`config.mk`:
```
export PLATFORM = asap7
export DESIGN_NAME = bin2bcd_seq
export DESIGN_NICKNAME = d
export VERILOG_FILES = /design/src/rtl/bin2bcd_seq.sv
export SDC_FILE = /design/constraint.sdc
export NUM_CORES = 1
export LEC_CHECK = 0
export BUFFER_PORTS_ARGS = -buffer_cell BUFx2_ASAP7_75t_R
export CORE_ASPECT_RATIO = 1.4
export CORE_UTILIZATION = 35
export CORNER = WC
export CTS_CLUSTER_DIAMETER = 50
export DETAILED_ROUTE_END_ITERATION = 8
export GPL_ROUTABILITY_DRIVEN = 1
export HOLD_SLACK_MARGIN = 8.0
export REMOVE_ABC_BUFFERS = 1
export SYNTH_ARGS = -nofsm -noshare
export SYNTH_HDL_FRONTEND = slang
export SYNTH_SLANG_ARGS = --single-unit
```
`constraint.sdc`:
```
# times in ps, capacitances in fF
create_clock -name clock -period 565 [get_ports clock]
set_clock_uncertainty 5 [all_clocks]
set_input_delay 56.5 -clock clock [delete_from_list [all_inputs] [get_ports clock]]
set_output_delay 56.5 -clock clock [all_outputs]
set_load 2 [all_outputs]
```
`src/rtl/bin2bcd_seq.sv`:
```
// Sequential binary-to-BCD converter (shift-and-add-3). Result register only
// updates on the done pulse, so downstream display logic never sees partial values.
module bin2bcd_seq #(
    parameter int WIDTH  = 8,
    parameter int DIGITS = 3
) (
    input  logic                  clock,
    input  logic                  nReset,
    input  logic                  start,
    input  logic [WIDTH-1:0]      bin,
    output logic                  busy,
    output logic                  done,
    output logic [4*DIGITS-1:0]   BCD
);
    localparam int SW = 4 * DIGITS;
    localparam int CW = (WIDTH > 1) ? $clog2(WIDTH) : 1;

    typedef enum logic {IDLE, SHIFT} state_t;

    state_t          r_state, w_state_nx;
    logic [WIDTH-1:0] r_shreg, w_shreg_nx;
    logic [SW-1:0]    r_scratch, w_scratch_nx;
    logic [CW-1:0]    r_cnt, w_cnt_nx;
    logic             r_busy, w_busy_nx;
    logic             r_done, w_done_nx;
    logic [SW-1:0]    r_bcd, w_bcd_nx;

    logic [SW-1:0]    w_adj;
    logic [SW-1:0]    w_scr_sh;

    // Digit-local add-3 correction; no carry crosses a digit boundary.
    for (genvar g = 0; g < DIGITS; g++) begin : g_adj
        assign w_adj[4*g +: 4] = (r_scratch[4*g +: 4] >= 4'd5) ?
                                 r_scratch[4*g +: 4] + 4'd3 : r_scratch[4*g +: 4];
    end

    assign w_scr_sh = {w_adj[SW-2:0], r_shreg[WIDTH-1]};

    always_comb begin
        w_state_nx   = r_state;
        w_shreg_nx   = r_shreg;
        w_scratch_nx = r_scratch;
        w_cnt_nx     = r_cnt;
        w_busy_nx    = r_busy;
        w_done_nx    = 1'b0;
        w_bcd_nx     = r_bcd;
        case (r_state)
            IDLE: begin
                if (start) begin
                    w_shreg_nx   = bin;
                    w_scratch_nx = '0;
                    w_cnt_nx     = '0;
                    w_busy_nx    = 1'b1;
                    w_state_nx   = SHIFT;
                end
            end
            SHIFT: begin
                w_scratch_nx = w_scr_sh;
                w_shreg_nx   = r_shreg << 1;
                w_cnt_nx     = r_cnt + 1'b1;
                if (r_cnt == CW'(WIDTH - 1)) begin
                    w_bcd_nx   = w_scr_sh;
                    w_done_nx  = 1'b1;
                    w_busy_nx  = 1'b0;
                    w_state_nx = IDLE;
                end
            end
            default: w_state_nx = IDLE;
        endcase
    end

    always_ff @(posedge clock or negedge nReset) begin
        if (!nReset) begin
            r_state   <= IDLE;
            r_shreg   <= '0;
            r_scratch <= '0;
            r_cnt     <= '0;
            r_busy    <= 1'b0;
            r_done    <= 1'b0;
            r_bcd     <= '0;
        end else begin
            r_state   <= w_state_nx;
            r_shreg   <= w_shreg_nx;
            r_scratch <= w_scratch_nx;
            r_cnt     <= w_cnt_nx;
            r_busy    <= w_busy_nx;
            r_done    <= w_done_nx;
            r_bcd     <= w_bcd_nx;
        end
    end

    assign busy = r_busy;
    assign done = r_done;
    assign BCD  = r_bcd;
endmodule

```
* After elaboration in Yosys (flattened, before gate mapping)
Cells that the tools add are included.
** Storage, ports and cells
- Register bits :: 38
- Latch bits :: 0
- Bits in writable memories :: 0
- ROM bits :: 0
- Memories :: 0
** Cells by class
- Add/sub/neg operators :: 4
- Multiply operators :: 0
- Div/mod/pow operators :: 0
- Magnitude comparators :: 3
- Equal/unequal tests :: 3
- Shift-type cells :: 0
- Muxes and demuxes :: 17
- Bitwise logic cells :: 1
- Reductions and logical operators :: 2
** Operators by type and width (number)
- 12-bit case mux with 2 select lines :: 1
- 8-bit case mux with 2 select lines :: 1
- 4-bit by 3-bit >= comparator with 1-bit output, second input constant :: 3
- 12-bit 2-to-1 mux :: 1
- 4-bit by 2-bit adder with 4-bit output, second input constant :: 2
- 4-bit 2-to-1 mux :: 2
- 8-bit 2-to-1 mux :: 1
- 1-bit 2-to-1 mux :: 6
- 3-bit 2-to-1 mux :: 2
- 3-bit case mux with 2 select lines :: 1
- 1-bit case mux with 2 select lines :: 2
- 2-bit AND reduction :: 2
- 3-bit by 1-bit adder with 3-bit output, second input constant :: 1
- 3-bit by 2-bit adder with 3-bit output, second input constant :: 1
- 3-bit == test, second input constant :: 1
- 2-bit by 1-bit inequality test with 1-bit output, second input constant :: 1
- 2-bit inequality test, second input constant :: 1
- 1-bit NOT :: 1

* Longest topological paths before layout
- Depth after elaboration :: 3
- Mapped depth :: 5

* Worst setup path before layout
No wires, ideal clock.
- Path type :: register to register
- Start point :: reg r_cnt[2]
- End point :: reg r_bcd[6], in the netlist BCD[6]
- Setup time :: 34.0 ps
- Arrival time :: 292.7 ps
- Required time :: 526.0 ps
- Path slack :: 233.3 ps
- Cell stages (with the launch flop) :: 6
- Period minus slack after synthesis :: 331.7 ps
- Path through :: DFFASRHQNx1 > OR4x2 > BUFx12f > BUFx12f > NAND2x1 > OA21x2
** Between the ends
- Longest elaborated chain between the ends :: 2
** RTL lines
- from (decl) :: line 23 : logic [CW-1:0] r_cnt, w_cnt_nx;
- from (signal assigned) :: line 85 : r_cnt <= w_cnt_nx;
- 3-bit == test :: line 61 : if (r_cnt == CW'(WIDTH - 1)) begin
- 2-bit AND reduction (no line)
- to (signal assigned) :: line 88 : r_bcd <= w_bcd_nx;
- to (decl) :: line 26 : logic [SW-1:0] r_bcd, w_bcd_nx;
Every way passes these cells.
A chain may end at the register's enable or synchronous reset.

* Final worst setup path
- Start point :: reg r_state
- End point :: reg r_bcd[3], in the netlist BCD[3]
** Between the ends
- Longest elaborated chain between the ends :: 1
** RTL lines
- from (decl) :: line 20 : state_t r_state, w_state_nx;
- from (signal assigned) :: line 82 : r_state <= w_state_nx;
- 2-bit AND reduction (no line)
Every way passes these cells.

==> metrics.txt <==
CP endpoint BCD[3]; Detailed Place HPWL 341 microns; Setup Viol. Count Final 0; drt first pass iters 3; post-CTS sizing 0; status finished, final reports clean; CP endpoint kind flop; Worst-Margin Slew 251.2 ps; initial core utilization a little over a third; largest net degree at the start of global routing 39; static leakage about 280 nW; fin util about 42%; crit path DAT 444 ps; Post-CTS Setup Inserts 0; vias per cell 5.632; Synth area leader DFFASRHQNx1; Cells after Synth approximately 190; share of layout cells above drive strength 1 27.42%; Reg clk slew, reported paths just over 50 ps; M2 Wirelength roughly 180 microns; number of port buffers 24; stages on the worst setup path 4; Reg-to-Reg End BCD[3]; Final #Nets approximately 260; Root Buffer BUFx2; drt initial violations 29; family with the most delay on the worst path flip-flops; setup TNS 0 ps; CTS Hold Bufs 0; Clk Latency, worst-skew pair a little under 80 ps; area share of the largest cell type after synthesis roughly half; r2r worst-path depth 4; via count about 1,800; dpl cell area 32.92 sq um; Die X-Extent approximately 9.6 microns; WL final 468 microns; IO Count 25; final hold vios 0; top-count cell post-synth DFFASRHQNx1; Final period util between 70% and 80%; total global routing overflow 0; Diodes inserted 0; min Tclk post-route between 400 and 500 ps; maxcap violations 0; vias in the first global route approximately 1,700; Routed Antenna Nets 0; fmax between 2000 and 2500 MHz; DR WL M3 238 microns; CP max FO 19; Setup CP Type reg2reg; Final Max Slew Viols 0; die area around 120 sq um; Area Growth Syn to Fin 18.79%; RSZ-0062 raised after global routing false; num rows 39; relative slew slack between 20% and 30%; CTS tree built; CP Data Required Time 605 ps; Core Region ~80 sq um; Post-Syn Area per Cell between 0.15 and 0.2 sq um; crit-path cells OR4x2 > INVx8 > OA211x2 > AOI21x1; CP max-delay cell DFFASRHQNx1; post-synth cell types 24; main area contributors after synthesis DFFASRHQNx1 (51%), NAND2x1 (7.1%), AOI21x1 (5.3%), OA211x2 (4.9%), INVx1 (4.0%); first-pass GRT wire length slightly above 800 microns; crit-path max cell delay between 100 and 150 ps; startpoint types flop; Inserted Clock Buffers 5; WHS approximately 16 ps; Residual DRC 0; Clock Sinks 38; Final Instance Area roughly 34 sq um; WL M4 between 30 and 40 microns; Min-Delay Path Class in2async; VDD IR max approximately 1700 uV; Mapped Area 28.40 sq um; asr flop ratio synth 100.0%; # H-tree levels 2; most frequent cells after synthesis DFFASRHQNx1 (38), INVx1 (26), NAND2x1 (23); ys flop type DFFASRHQNx1; routability cong. roughly 0.52; CTS Buffer Depth 2; GRT Total Usage 5.218%; PD cells just under 10,000 mW/mm^2; r2r setup slk 161 ps; sequential share of the synthesized area roughly 50%; routed len/inst 1.436 microns; Synth Register Bits 38; timing startpoint of the critical path r_state; Buf/Inv on CP 1; r2r startpoint r_state; Die Ht between 10 and 15 microns; Yosys warnings 1
-- kinds of logic after synthesis --
family	Yosys count	share of synthesized area (%)
AOI/OAI and AO/OA	61	23.87
and+or+nand+nor	50	15.97
DFF	38	50.72
buffers and inverters	38	8.727
xor gates and xnor gates	1	0.5647
other	1	0.1540
-- worst min-delay path by stage --
stage / endpoint / slack [ps] / cells past startpoint
after floorplan: BCD[0] / 23 / 0
final: r_scratch[1] / 16 / 1
after global placement: r_shreg[7] / 76 / 1
after detailed placement: r_shreg[7] / 78 / 1
after CTS: r_shreg[0] / 15 / 2
after global routing: r_shreg[0] / 11 / 2
-- final cells by class --
cell class	count	area, sq um
Multi-Input combinational cell	112	11.47
Fill cell	444	45.87
Timing Repair Buffer	25	1.823
Tap cell	78	2.274
Clock buffer	8	0.8165
Inverter	27	1.283
Sequential cell	38	14.41
Tie cell	38	1.662
-- power breakdown --
part / internal [mW] / total [mW] / switching (mW)
Sequential: 0.105 / 0.135 / 0.0299
Combinational: 0.0784 / 0.155 / 0.0760
Clock: 0.0188 / 0.0381 / 0.0192
-- cells in the final DEF (no fill, tap or decap), types with 4 or more instances in the layout --
cell type,instances
AO21x1,11
OR3x1,9
OAI21x1,8
BUFx2,31
OA21x2,11
OA211x2,12
INVx1,26
TIEHIx1,38
AND2x2,6
DFFASRHQNx1,38
AND3x1,8
NAND2x1,23
AOI21x1,13
OAI22x1,4
-- per-layer routing --
layer,vias to the layer above,GRT usage [%],share of wire (%)
M1,705,-,-
M2,1036,11.19,38
M3,77,10.46,51
M4,18,1.694,6.8
M5,0,2.349,4.3
M6,0,0,0
M7,-,0,0
-- sequential cells by signal, summed over array words and instances, names as in the netlist --
| register | cells |
|---|---|
| r_shreg | 8 |
| done | 1 |
| r_cnt | 3 |
| r_state | 1 |
| r_scratch | 12 |
| busy | 1 |
| BCD | 12 |
-- stage by stage --
step | cells | setup slack [ps] | total power [mW]
global placement | 318 | 167.4 | 0.2918
finish | 326 | 160.8 | 0.3275
detailed placement | 318 | 165.8 | 0.2930
floorplan | 215 | 67.63 | 0.2617
global route | 326 | 142.5 | 0.3430
CTS | 326 | 159.5 | 0.3302
(Power assumes the default switching activity.)
